===== config.mk =====
export PLATFORM = asap7
export DESIGN_NAME = ad9866_cmd_sched_flat
export DESIGN_NICKNAME = d
export VERILOG_FILES = /design/src/rtl/ad9866_cmd_sched_if.sv /design/src/rtl/ad9866_cmd_sched.sv /design/src/flat_wrapper.sv
export SDC_FILE = /design/constraint.sdc
export NUM_CORES = 1
export LEC_CHECK = 0
export BUFFER_PORTS_ARGS = -buffer_cell BUFx2_ASAP7_75t_R
export CORE_ASPECT_RATIO = 1.4
export CORE_UTILIZATION = 45
export CORNER = TC
export CTS_BUF_LIST = BUFx16f_ASAP7_75t_R
export CTS_CLUSTER_SIZE = 16
export DETAILED_ROUTE_END_ITERATION = 7
export GPL_TIMING_DRIVEN = 0
export HOLD_SLACK_MARGIN = 6.0
export MAX_ROUTING_LAYER = M5
export PLACE_DENSITY = 0.69
export SLEW_MARGIN = 20
export SYNTH_ARGS = -nofsm -noshare
export SYNTH_HDL_FRONTEND = slang
export SYNTH_SLANG_ARGS = --single-unit

===== constraint.sdc =====
# times in ps, capacitances in fF
create_clock -name clk -period 840 [get_ports clk]
set_clock_uncertainty 10 [all_clocks]
set_input_delay 42 -clock clk [delete_from_list [all_inputs] [get_ports clk]]
set_output_delay 42 -clock clk [all_outputs]
set_load 0.5 [all_outputs]

===== src/rtl/ad9866_cmd_sched_if.sv =====
// ad9866_cmd_sched_if
//   Groups the host register port and the SPI engine handshake of the
//   AD9866 command scheduler.
//   modport slave  : the scheduler (receives host requests, drives the engine)
//   modport master : the environment (host requester plus serial engine)
//   Host port  : host_valid/host_ready request handshake, host_rw, host_addr,
//                host_wdata, host_rdata/host_rdata_valid read return.
//   Engine port: spi_start/spi_word request, spi_busy/spi_done/spi_rdata status.
interface ad9866_cmd_sched_if;
    logic        host_valid;
    logic        host_ready;
    logic        host_rw;
    logic [4:0]  host_addr;
    logic [7:0]  host_wdata;
    logic [7:0]  host_rdata;
    logic        host_rdata_valid;
    logic        spi_start;
    logic [15:0] spi_word;
    logic        spi_busy;
    logic        spi_done;
    logic [7:0]  spi_rdata;

    modport slave (
        input  host_valid, host_rw, host_addr, host_wdata,
        input  spi_busy, spi_done, spi_rdata,
        output host_ready, host_rdata, host_rdata_valid,
        output spi_start, spi_word
    );

    modport master (
        output host_valid, host_rw, host_addr, host_wdata,
        output spi_busy, spi_done, spi_rdata,
        input  host_ready, host_rdata, host_rdata_valid,
        input  spi_start, spi_word
    );
endinterface


===== src/rtl/ad9866_cmd_sched.sv =====
// ad9866_cmd_sched
//   Schedules run-time SPI register traffic (RX gain reg 0x09, TX gain reg
//   0x0A, host register port) to the AD9866 serial engine once its power-up
//   init sequence is done. Round-robin arbitration over host -> tx -> rx,
//   gain changes coalesced (value latched at grant), watchdog on stuck
//   transfers, minimum idle gap between engine transfers.
//
//   Handshakes:
//     host : host_valid is held until host_ready; host_ready is a one-cycle
//            pulse meaning the request fields have been captured.
//     spi  : spi_start is held with a stable spi_word until spi_busy is seen;
//            spi_done is a one-cycle pulse ending the transfer, spi_rdata is
//            valid with it.
//
//   Ports: clk, reset (async, active-high), init_done, rx_gain, tx_gain,
//          clr_err, grant (0 host, 1 tx, 2 rx), timeout_err (sticky),
//          dbg_state_o (FSM state), bus (ad9866_cmd_sched_if.slave).
//
//   Build option: define AD9866_READBACK_EN to support host reads
//   (spi_word bit15 = host_rw, read data returned on host_rdata).
//   Without it every host request is a write and the read return is tied 0.
module ad9866_cmd_sched #(
    parameter int GAP_CYC     = 4,
    parameter int TIMEOUT_CYC = 1024
) (
    input  logic                     clk,
    input  logic                     reset,
    input  logic                     init_done,
    input  logic [5:0]               rx_gain,
    input  logic [5:0]               tx_gain,
    input  logic                     clr_err,
    output logic [1:0]               grant,
    output logic                     timeout_err,
    output logic [2:0]               dbg_state_o,
    ad9866_cmd_sched_if.slave        bus
);

    localparam int WD_W  = $clog2(TIMEOUT_CYC + 1);
    localparam int GAP_W = $clog2(GAP_CYC + 1);
    localparam logic [WD_W-1:0]  WD_LAST  = WD_W'(TIMEOUT_CYC - 1);
    localparam logic [GAP_W-1:0] GAP_LAST = GAP_W'(GAP_CYC - 1);

    localparam logic [1:0] G_HOST = 2'd0;
    localparam logic [1:0] G_TX   = 2'd1;
    localparam logic [1:0] G_RX   = 2'd2;

    typedef enum logic [2:0] {
        S_WAIT_INIT = 3'd0,
        S_IDLE      = 3'd1,
        S_ISSUE     = 3'd2,
        S_BUSY      = 3'd3,
        S_GAP       = 3'd4
    } state_t;

    state_t           state_q;
    logic [1:0]       rr_q;
    logic [1:0]       grant_q;
    logic [15:0]      word_q;
    logic             start_q;
    logic             host_ready_q;
    logic             host_read_q;
    logic [7:0]       rdata_q;
    logic             rdv_q;
    logic             terr_q;
    logic [5:0]       last_rx_q;
    logic [5:0]       last_tx_q;
    logic             ok_rx_q;
    logic             ok_tx_q;
    logic [WD_W-1:0]  wd_q;
    logic [GAP_W-1:0] gap_q;

    logic             eff_rw;

`ifdef AD9866_READBACK_EN
    assign eff_rw                = bus.host_rw;
    assign bus.host_rdata        = rdata_q;
    assign bus.host_rdata_valid  = rdv_q;
`else
    logic unused_readback;
    assign eff_rw                = 1'b0;
    assign bus.host_rdata        = 8'h00;
    assign bus.host_rdata_valid  = 1'b0;
    assign unused_readback       = ^{bus.host_rw, rdata_q, rdv_q};
`endif

    // Pending vector indexed by grant code; bit 3 is a never-pending pad.
    logic [3:0] pend;
    assign pend = {1'b0,
                   (!ok_rx_q || (rx_gain != last_rx_q)),
                   (!ok_tx_q || (tx_gain != last_tx_q)),
                   bus.host_valid};

    function automatic logic [1:0] rr_next(input logic [1:0] g);
        return (g == G_RX) ? G_HOST : g + 2'd1;
    endfunction

    // First pending requester strictly after the last grant, wrapping.
    logic [1:0]  c1, c2, c3, sel_d;
    logic [15:0] word_d;
    always_comb begin
        c1    = rr_next(rr_q);
        c2    = rr_next(c1);
        c3    = rr_next(c2);
        sel_d = c3;
        if (pend[c1])      sel_d = c1;
        else if (pend[c2]) sel_d = c2;

        word_d = {eff_rw, 2'b00, bus.host_addr, eff_rw ? 8'h00 : bus.host_wdata};
        if (sel_d == G_TX) word_d = {1'b0, 2'b00, 5'h0A, 2'b01, tx_gain};
        if (sel_d == G_RX) word_d = {1'b0, 2'b00, 5'h09, 2'b01, rx_gain};
    end

    always_ff @(posedge clk or posedge reset) begin
        if (reset) begin
            state_q      <= S_WAIT_INIT;
            rr_q         <= G_RX;
            grant_q      <= G_HOST;
            word_q       <= '0;
            start_q      <= 1'b0;
            host_ready_q <= 1'b0;
            host_read_q  <= 1'b0;
            rdata_q      <= '0;
            rdv_q        <= 1'b0;
            terr_q       <= 1'b0;
            last_rx_q    <= '0;
            last_tx_q    <= '0;
            ok_rx_q      <= 1'b0;
            ok_tx_q      <= 1'b0;
            wd_q         <= '0;
            gap_q        <= '0;
        end else begin
            host_ready_q <= 1'b0;
            rdv_q        <= 1'b0;
            case (state_q)
                S_WAIT_INIT: begin
                    if (init_done) state_q <= S_IDLE;
                end
                S_IDLE: begin
                    if (!init_done) begin
                        state_q <= S_WAIT_INIT;
                    end else if (|pend) begin
                        grant_q      <= sel_d;
                        word_q       <= word_d;
                        start_q      <= 1'b1;
                        wd_q         <= '0;
                        host_ready_q <= (sel_d == G_HOST);
                        host_read_q  <= (sel_d == G_HOST) && eff_rw;
                        state_q      <= S_ISSUE;
                    end
                end
                S_ISSUE, S_BUSY: begin
                    // Done beats a same-cycle watchdog expiry.
                    if (bus.spi_done) begin
                        start_q <= 1'b0;
                        gap_q   <= '0;
                        state_q <= S_GAP;
                        if (grant_q == G_RX) begin
                            last_rx_q <= word_q[5:0];
                            ok_rx_q   <= 1'b1;
                        end
                        if (grant_q == G_TX) begin
                            last_tx_q <= word_q[5:0];
                            ok_tx_q   <= 1'b1;
                        end
                        if (host_read_q) begin
                            rdata_q <= bus.spi_rdata;
                            rdv_q   <= 1'b1;
                        end
                    end else if (wd_q == WD_LAST) begin
                        // Gain bookkeeping untouched so the requester retries.
                        terr_q  <= 1'b1;
                        start_q <= 1'b0;
                        gap_q   <= '0;
                        state_q <= S_GAP;
                        if (host_read_q) begin
                            rdata_q <= 8'hFF;
                            rdv_q   <= 1'b1;
                        end
                    end else begin
                        wd_q <= wd_q + 1'b1;
                        if (state_q == S_ISSUE && bus.spi_busy) begin
                            start_q <= 1'b0;
                            state_q <= S_BUSY;
                        end
                    end
                end
                S_GAP: begin
                    if (gap_q == GAP_LAST) begin
                        rr_q    <= grant_q;
                        state_q <= init_done ? S_IDLE : S_WAIT_INIT;
                    end else begin
                        gap_q <= gap_q + 1'b1;
                    end
                end
                default: state_q <= S_WAIT_INIT;
            endcase
            // Clear has priority over a same-cycle watchdog set.
            if (clr_err) terr_q <= 1'b0;
        end
    end

    assign grant          = grant_q;
    assign timeout_err    = terr_q;
    assign dbg_state_o    = state_q;
    assign bus.host_ready = host_ready_q;
    assign bus.spi_start  = start_q;
    assign bus.spi_word   = word_q;

endmodule

===== src/flat_wrapper.sv =====
// flat-port wrapper written by rule: the top's interface ports become plain ports
module ad9866_cmd_sched_flat 
#(
    parameter int GAP_CYC     = 4,
    parameter int TIMEOUT_CYC = 1024
)
  (clk, reset, init_done, rx_gain, tx_gain, clr_err, grant, timeout_err, dbg_state_o, bus_host_valid, bus_host_rw, bus_host_addr, bus_host_wdata, bus_spi_busy, bus_spi_done, bus_spi_rdata, bus_host_ready, bus_host_rdata, bus_host_rdata_valid, bus_spi_start, bus_spi_word);
  ad9866_cmd_sched_if bus_i ();
  input  logic clk;
  input  logic reset;
  input  logic init_done;
  input  logic [5:0] rx_gain;
  input  logic [5:0] tx_gain;
  input  logic clr_err;
  output logic [1:0] grant;
  output logic timeout_err;
  output logic [2:0] dbg_state_o;
  input wire logic [$bits(bus_i.host_valid)-1:0] bus_host_valid;
  input wire logic [$bits(bus_i.host_rw)-1:0] bus_host_rw;
  input wire logic [$bits(bus_i.host_addr)-1:0] bus_host_addr;
  input wire logic [$bits(bus_i.host_wdata)-1:0] bus_host_wdata;
  input wire logic [$bits(bus_i.spi_busy)-1:0] bus_spi_busy;
  input wire logic [$bits(bus_i.spi_done)-1:0] bus_spi_done;
  input wire logic [$bits(bus_i.spi_rdata)-1:0] bus_spi_rdata;
  output wire logic [$bits(bus_i.host_ready)-1:0] bus_host_ready;
  output wire logic [$bits(bus_i.host_rdata)-1:0] bus_host_rdata;
  output wire logic [$bits(bus_i.host_rdata_valid)-1:0] bus_host_rdata_valid;
  output wire logic [$bits(bus_i.spi_start)-1:0] bus_spi_start;
  output wire logic [$bits(bus_i.spi_word)-1:0] bus_spi_word;
  assign bus_i.host_valid = bus_host_valid;
  assign bus_i.host_rw = bus_host_rw;
  assign bus_i.host_addr = bus_host_addr;
  assign bus_i.host_wdata = bus_host_wdata;
  assign bus_i.spi_busy = bus_spi_busy;
  assign bus_i.spi_done = bus_spi_done;
  assign bus_i.spi_rdata = bus_spi_rdata;
  assign bus_host_ready = bus_i.host_ready;
  assign bus_host_rdata = bus_i.host_rdata;
  assign bus_host_rdata_valid = bus_i.host_rdata_valid;
  assign bus_spi_start = bus_i.spi_start;
  assign bus_spi_word = bus_i.spi_word;
  ad9866_cmd_sched #(.GAP_CYC(GAP_CYC), .TIMEOUT_CYC(TIMEOUT_CYC)) u_core (.clk(clk), .reset(reset), .init_done(init_done), .rx_gain(rx_gain), .tx_gain(tx_gain), .clr_err(clr_err), .grant(grant), .timeout_err(timeout_err), .dbg_state_o(dbg_state_o), .bus(bus_i));
endmodule

==> metrics, run 1 <==
Synth area leaders=DFFASRHQNx1, NAND2x1, OA21x2, INVx1, BUFx2; clk sinks=51; HP Start=bus_host_addr[2]; Die Y=13.7 um; clock tree buffer depth=2; Setup violations, final=0; most common cell after layout, fill and taps aside=BUFx2; RR Startpoint=u_core.wd_q[0]$_DFFE_PP0P_; GR Overflow Total=0; Synth Register Bits=51; # H-tree levels=2; die width=10.4 um; fraction of layout cells with a size suffix above 1=32.9%; Setup CP Type=flop to flop; post-cts resize count=0; main flop type after synthesis=DFFASRHQNx1; core area=96.5 um2; critical path's slowest cell=DFFASRHQNx1; library cells used by synthesis=36; Synth-to-Final Area Change=26.0%; crit-path cells=OR4x1 > OR5x1 > AOI21x1 > BUFx6f > NOR2x1 > AO21x1 > OA211x2; post-synthesis sequential area ratio=43.9%; antenna cells=0; final core occ=57.5%; Inserted Clock Buffers=5; Synth Area per Inst=0.145 um2; Final #Nets=468; VDD IR-drop max=2.87 mV; routed length per placed instance=1.70 um; Netlist Area Pre-Place=44.0 um2; Clock Latency Late Sink=42 ps; Synth Instances=304; Lkg Pwr=0.0376 uW; WL M3=479 um; 1st-pass router iterations=3; port bufs=51; antenna-violating nets left=0; DRC marker count from the first detailed-route iteration=37; M4 wire len=43 um; gr usage total=10.1%; Synth Warn #=1; pwr/cell area=6710 mW/mm2; Worst Path Required=866 ps; Die Area=142 um2; vias in the first global route=3042; clk root buf=BUFx16f; Final Cycle Share=40.9%; Largest stage delay, worst path=76 ps; drt total wl=875 um; DRC viols=0; largest net degree at the start of global routing=25; largest area contributor in the netlist=DFFASRHQNx1; global-route wire length before repair=1430 um; CTS clk-pin slew, worst paths=13 ps; via/cell ratio=5.95; Hold Fails Final Rpt=0; most frequent cells in the layout=BUFx2, DFFASRHQNx1, TIEHIx1; CTS tree=done; run status=completed; Max Freq=2910 MHz; fin crit period=344 ps; Initial Utilization=45.6%; Worst setup startpoint=u_core.wd_q[0]$_DFFE_PP0P_; hpwl dp=692 um; Slew Viols, Final=0; crit path DAT=369 ps; WL M2=316 um; routed vias=3058; CP Launch Type=flop; Rows=43; worst slew pin tran=106 ps; max-cap violation count=0; Reg2Reg Setup Slack=496 ps; min-delay worst type=primary input to flop; placer congestion estimate=0.582; Max transition margin=66.9%; RSZ-0062 raised after global routing=no; asr flop ratio synth=100%; number of placed I/O pins=74; Synth top area share=43.9%; critical path endpoint category=flop; worst-path fanout max=10; setup TNS=0 ps
## cell type report
class | instances | area [um2]
clock buffers | 5 | 1.60
clock inverters | 3 | 0.190
inverters | 43 | 1.91
flip-flops and latches | 51 | 19.3
plain buffers | 26 | 2.00
well taps | 86 | 2.51
repair buffers | 55 | 4.45
fillers | 553 | 41.1
tie cells | 63 | 2.76
multi-input cells | 182 | 20.7
## flip-flops by register name (all words and copies together) (netlist names)
| signal | flops |
|---|---|
| u_core.timeout_err | 1 |
| u_core.bus.spi_word | 13 |
| u_core.grant | 2 |
| u_core.dbg_state_o | 3 |
| u_core.bus.host_ready | 1 |
| u_core.gap_q | 3 |
| u_core.wd_q | 11 |
| u_core.bus.spi_start | 1 |
| u_core.last_rx_q | 6 |
| u_core.ok_rx_q | 1 |
| u_core.last_tx_q | 6 |
| u_core.ok_tx_q | 1 |
| u_core.rr_q | 2 |
## worst paths after layout
kind	endpoint	cells past startpoint
worst max-delay path	u_core.wd_q[4]$_DFFE_PP0P_	7
worst min-delay path	u_core.bus.spi_word[10]$_DFFE_PP0P_	2
worst max register to register	u_core.wd_q[4]$_DFFE_PP0P_	7
worst min register to register	u_core.ok_tx_q$_DFFE_PP0P_	1
max in group asynchronous	u_core.rr_q[1]$_DFFE_PP1P_	5
min in group asynchronous	u_core.last_tx_q[0]$_DFFE_PP0P_	3
## worst max-delay path, delay by kind of cell, from the launching register on
family	cells	cell delay (ps)
compound gates	3	84
buf+inv	1	26
flops	1	76
simple gates	3	137
## repair_timing
action	CTS	global route
endpoints found under the hold margin	11	0
hold buffers	2	0
setup buffers	0	0
## where the power goes
part | total, uW | switching, uW | internal (uW)
sequential | 125 | 23.1 | 102
clock | 70.3 | 28.0 | 42.3
combinational | 177 | 93.2 | 83.6
total | 372 | 144 | 228
## cell usage after synthesis, types with 2 or more instances
cell         number
AND2x2            6
AND3x1           10
AND4x1            3
AO21x1            8
AO221x1           2
AO22x2            4
AOI211x1          8
AOI21x1           7
AOI221x1          5
AOI22x1           5
BUFx2            23
BUFx3             2
DFFASRHQNx1      51
INVx1            42
NAND2x1          25
NOR2x1           11
NOR3x1            2
OA211x2           5
OA21x2           20
OAI21x1           9
OR2x2             9
OR3x1            16
OR4x1             6
OR5x1             3
XNOR2x1           9
XNOR2x2           3
## layer usage
layer,part of all wire (%),track usage (%),vias up
M1,-,-,1182
M2,36,15.7,1695
M3,55,17.0,138
M4,4.9,1.69,43
M5,4.1,3.09,0
M6,0,-,0
M7,0,-,-
## cells by family after synthesis
kind of cell / Yosys count / synth area share [%]
simple gates: 93 / 19.9
other cells: 2 / 0.199
flops: 51 / 43.9
xor+xnor: 12 / 4.67
buf+inv: 69 / 8.84
compound gates: 77 / 22.5
## metrics by stage
| step | total power (uW) | std cells | setup slack, ps | hold WS (ps) | cell area (um2) |
|---|---|---|---|---|---|
| finish | 372 | 514 | 496 | 10.0 | 55.5 |
| global route | 387 | 514 | 489 | 8.56 | 55.5 |
| CTS | 374 | 514 | 498 | 9.17 | 55.5 |
| detailed placement | 304 | 504 | 498 | 43.4 | 53.5 |
| global placement | 301 | 502 | 499 | 43.3 | 52.9 |
| floorplan | 268 | 365 | 518 | 26.6 | 46.7 |
Power figures use the tool's default switching activity.
==> run 2: changes to the inputs <==
Clock period 840 ps to 350 ps, I/O delays scaled along.
==> run 2 against run 1 <==
Against the previous run: fmax up 0.41%; total power up 140%; first-iteration DRC count up 5.4%; critical path type unchanged; critical path depth unchanged; sequential power up 140%; routed wire length up 3.0%.
==> metrics, run 2 (synthesis results as in run 1) <==
run status=completed; routed length per placed instance=1.65 um; Clock Latency Late Sink=43 ps; Die Y=13.7 um; Worst setup startpoint=u_core.last_rx_q[2]$_DFFE_PP0P_; worst slew pin tran=107 ps; number of fill cells in the layout=546; combinational fraction of design power=48.3%; die width=10.4 um; R2R cell count=7; DRC marker count from the first detailed-route iteration=39; Hold Fails Final Rpt=0; placer congestion estimate=0.582; Initial Utilization=45.6%; largest net degree at the start of global routing=25; hpwl dp=692 um; Setup CP Type=flop to flop; clock power share=18.6%; clk root buf=BUFx16f; gr usage total=10.4%; Switch Pwr=350 uW; post-cts resize count=0; CTS clk-pin slew, worst paths=13 ps; WL M2=315 um; most common cell after layout, fill and taps aside=BUFx2; HP Start=rx_gain[4]; max FFs per register=13; via/cell ratio=5.85; pwr/cell area=15700 mW/mm2; number of placed I/O pins=74; fraction of layout cells with a size suffix above 1=37.5%; FF-to-FF End=u_core.wd_q[6]$_DFFE_PP0P_; CP Launch Type=flop; core area=96.5 um2; CTS tree=done; RR Startpoint=u_core.last_rx_q[2]$_DFFE_PP0P_; global-route wire length before repair=1480 um; RSZ-0062 raised after global routing=yes; DRC viols=0; WL M3=499 um; antenna-violating nets left=0; routed vias=3188; drt total wl=901 um; Min-Delay Path Depth=3; port bufs=51; Rows=43; Critical Path End=u_core.wd_q[6]$_DFFE_PP0P_; switch share=38.5%; Setup violations, final=0; max-cap violation count=0; vias in the first global route=3175; post-place setup slack=8.01 ps; clk sinks=51; Inserted Clock Buffers=5; Synth-to-Final Area Change=31.2%; min-delay worst type=primary input to flop; Lkg Pwr=0.0399 uW; most frequent cells in the layout=BUFx2, DFFASRHQNx1, TIEHIx1; Max Freq=2920 MHz; Final #Nets=499; Flop pwr share=33.1%; VDD IR-drop max=6.98 mV; Max transition margin=66.4%; Slew Viols, Final=0; DP Cell Count=504; antenna cells=0; Reg2Reg Setup Slack=8 ps; M4 wire len=47 um; worst-path fanout max=10; critical path endpoint category=flop; Final Cycle Share=97.7%; 1st-pass router iterations=3; GR Overflow Total=0; Pint=557 uW; worst setup margin=7.88 ps; # H-tree levels=2; non-filler cells, final=545; clock tree buffer depth=2; crit path DAT=355 ps; fin crit period=342 ps; Worst Path Required=363 ps; Die Area=142 um2
==> run 2: changes by cell type in the layout (fill, tap and decap cells not counted), sizes merged <==
cell / before / now
BUF: 86 / 117
==> run 2: cell type report <==
cell class	count	area [um2]	area share, %
plain buffers	26	2.00	3.46
clock buffers	5	1.60	2.78
clock inverters	3	0.190	0.328
inverters	43	1.91	3.31
multi-input cells	182	20.7	35.9
flip-flops and latches	51	19.3	33.5
well taps	86	2.51	4.34
tie cells	63	2.76	4.77
repair buffers	86	6.75	11.7
==> run 2: worst min path at each step <==
stage	to	slack (ps)
2_1_floorplan	u_core.timeout_err$_DFFE_PP0P_	2
3_3_place_gp	u_core.timeout_err$_DFFE_PP0P_	19
3_5_place_dp	u_core.timeout_err$_DFFE_PP0P_	19
4_1_cts	u_core.bus.spi_word[4]$_DFFE_PP0P_	7
5_1_grt	u_core.bus.spi_word[9]$_DFFE_PP0P_	7
6_report	u_core.bus.spi_word[4]$_DFFE_PP0P_	8
==> run 2: metal layers <==
metal / global-route usage (%) / up-vias / part of all wire [%]
M4: 1.69 / 45 / 5.2
M2: 16.0 / 1754 / 35
M3: 17.9 / 144 / 55
M1: - / 1245 / -
M5: 3.12 / 0 / 4.2
M7: - / - / 0
M6: - / 0 / 0
==> run 2: timing repair <==
item,CTS,global route
hold buffers,30,0
setup buffers,0,3
setup endpoints to repair,0,3
endpoints found under the hold margin,23,0
==> run 2: worst max-delay path, stage by stage (launching register included) <==
cell and delay (ps):
DFFASRHQNx1 68, XNOR2x1 28, OR4x1 51, OR3x1 44, OAI21x1 31, BUFx3 39
AND4x1 34, AO21x1 17
==> run 2: stage by stage <==
| stage | total power [uW] | setup TNS [ps] | utilization [%] | area, um2 | hold slack, ps |
|---|---|---|---|---|---|
| floorplan | 642 | 0 | - | 46.7 | 2.11 |
| global placement | 723 | 0 | 54.8 | 52.9 | 18.8 |
| detailed placement | 729 | 0 | 55.5 | 53.5 | 18.9 |
| CTS | 903 | 0 | 59.6 | 57.5 | 6.84 |
| global route | 941 | -0.611 | 59.8 | 57.8 | 7.16 |
| finish | 907 | 0 | 59.8 | 57.8 | 7.67 |
==> run 2: power groups by stage <==
stage	Clock (uW)	Combinational [uW]	Sequential (uW)
finish	169	438	300
global route	176	461	304
CTS	170	431	301
detailed placement	0	425	304
global placement	0	420	304
floorplan	0	346	296
==> run 3: changes to the inputs <==
Settings changed: CELL_PAD_IN_SITES_DETAIL_PLACEMENT set to 1, CELL_PAD_IN_SITES_GLOBAL_PLACEMENT set to 2, CORE_UTILIZATION 45 to 37, PLACE_DENSITY 0.69 to unset, PLACE_DENSITY_LB_ADDON set to 0.1.
==> run 3 against run 2 <==
Against the previous run: clock power about the same; flip-flop and latch count unchanged; worst hold slack improved by 0.13 ps; register-to-register slack improved by 3 ps; cell area increased by 0.66%; global-route usage decreased by 0.44 points.
==> metrics, run 3 (synthesis results as in run 1) <==
run status=completed; setup TNS=0 ps; # H-tree levels=2; most frequent cells in the layout=BUFx2, DFFASRHQNx1, TIEHIx1; switch share=38.7%; fin area=58.2 um2; die width=11.2 um; Initial Utilization=37.8%; vias in the first global route=3285; Placed Area=53.7 um2; placer congestion estimate=0.558; max-cap violation count=0; Slew Viols, Final=0; Rows=47; VDD IR-drop max=5.00 mV; via/cell ratio=5.78; antenna-violating nets left=0; pwr/cell area=15700 mW/mm2; clock tree buffer depth=2; DRC marker count from the first detailed-route iteration=68; number of fill cells in the layout=844; Die Y=14.9 um; clock power share=18.6%; routed length per placed instance=1.81 um; Setup CP Type=flop to flop; Flop pwr share=32.9%; clk sinks=51; Synth-to-Final Area Change=32.0%; fin crit period=339 ps; most common cell after layout, fill and taps aside=BUFx2; HP Start=rx_gain[4]; number of placed I/O pins=74; RR Startpoint=u_core.last_rx_q[5]$_DFFE_PP0P_; routed vias=3204; GR Overflow Total=0; max FFs per register=13; Inserted Clock Buffers=5; fraction of layout cells with a size suffix above 1=37.8%; Switch Pwr=353 uW; Max transition margin=66.5%; antenna cells=0; Total Power=913 uW; CTS tree=done; drt total wl=1010 um; M4 Track Usage GR=1.71%; global-route wire length before repair=1630 um; Hold Fails Final Rpt=0; Worst Path Required=363 ps; Final Cycle Share=96.9%; WHS=7.80 ps; post-place setup slack=4.26 ps; DRC viols=0; CTS clk-pin slew, worst paths=13 ps; critical path endpoint category=flop; hpwl dp=769 um; Worst setup startpoint=u_core.last_rx_q[5]$_DFFE_PP0P_; grt peak-use layer=M3; gr usage total=9.99%; crit path DAT=352 ps; port bufs=51; combinational fraction of design power=48.5%; Clock Latency Late Sink=42 ps; clk root buf=BUFx16f; Die Area=167 um2; largest net degree at the start of global routing=24; Max Freq=2950 MHz; RSZ-0062 raised after global routing=no; Final #Nets=501; min-delay worst type=primary input to flop; Pint=559 uW; Lkg Pwr=0.0402 uW; M3 global-route usage=17.6%; worst setup margin=11.0 ps; core area=116 um2; 1st-pass router iterations=3; M2 Use GR=15.1%; worst-path fanout max=10; Setup violations, final=0; worst slew pin tran=107 ps; CP Launch Type=flop
==> run 3: cell count changes in the layout (fill, tap and decap cells not counted) <==
cell     delta
BUFx12      +1
BUFx12f     -1
BUFx3       +1
BUFx4f      +1
INVx1       -1
INVx4       -1
INVx5       +1
==> run 3: through the flow <==
| stage | std cells | utilization (%) |
|---|---|---|
| after detailed placement | 512 | 46.1 |
| after global routing | 554 | 49.9 |
| after CTS | 549 | 49.5 |
| after floorplan | 365 | - |
| after global placement | 510 | 45.6 |
| final | 554 | 49.9 |
==> run 3: metal layers <==
metal  wire (um)  vias up
M1             -     1250
M5            38        0
M7             0        -
M6             0        0
M3           573      111
M4            41       41
M2           352     1802
==> run 3: final timing paths <==
kind / to / slack, ps / cells past startpoint
hold / removal: u_core.bus.spi_word[4]$_DFFE_PP0P_ / 8 / 3
setup / recovery: u_core.bus.spi_word[9]$_DFFE_PP0P_ / 11 / 7
hold reg to reg: u_core.ok_tx_q$_DFFE_PP0P_ / 46 / 1
min in group asynchronous: u_core.bus.spi_word[7]$_DFFE_PP0P_ / 13 / 4
setup reg to reg: u_core.bus.spi_word[9]$_DFFE_PP0P_ / 11 / 7
max in group asynchronous: u_core.rr_q[1]$_DFFE_PP1P_ / 235 / 5
==> run 3: power groups by stage <==
stage | Sequential [uW] | Clock (uW) | Combinational (uW)
final | 300 | 169 | 443
after global routing | 305 | 177 | 469
after CTS | 302 | 172 | 437
after detailed placement | 305 | 0 | 430
after global placement | 304 | 0 | 425
after floorplan | 296 | 0 | 346
==> run 3: worst max-delay path, stage by stage (launching register included) <==
cell and delay, ps:
DFFASRHQNx1 68, XNOR2x1 27, OR4x1 51, OR2x2 34
AO32x1 41, BUFx3 35, NOR2x1 26, AO22x2 26
==> run 3: cell type report <==
cell class | count | area [um2] | share of cell area [%]
timing repair buffer | 88 | 6.88 | 11.8
buffer | 26 | 2.04 | 3.51
inverter | 43 | 1.91 | 3.28
clock buffer | 5 | 1.60 | 2.76
tap | 94 | 2.74 | 4.71
multi-input combinational | 182 | 20.7 | 35.6
sequential | 51 | 19.3 | 33.2
clock inverter | 2 | 0.160 | 0.276
tie | 63 | 2.76 | 4.74
==> run 3: what timing repair did <==
| action | 4_1_cts | 5_1_grt |
|---|---|---|
| gates resized for setup | 0 | 2 |
| setup buffers | 0 | 4 |
| hold buffers | 30 | 1 |
| endpoints found under the setup margin | 0 | 9 |
| hold endpoints to repair | 24 | 1 |
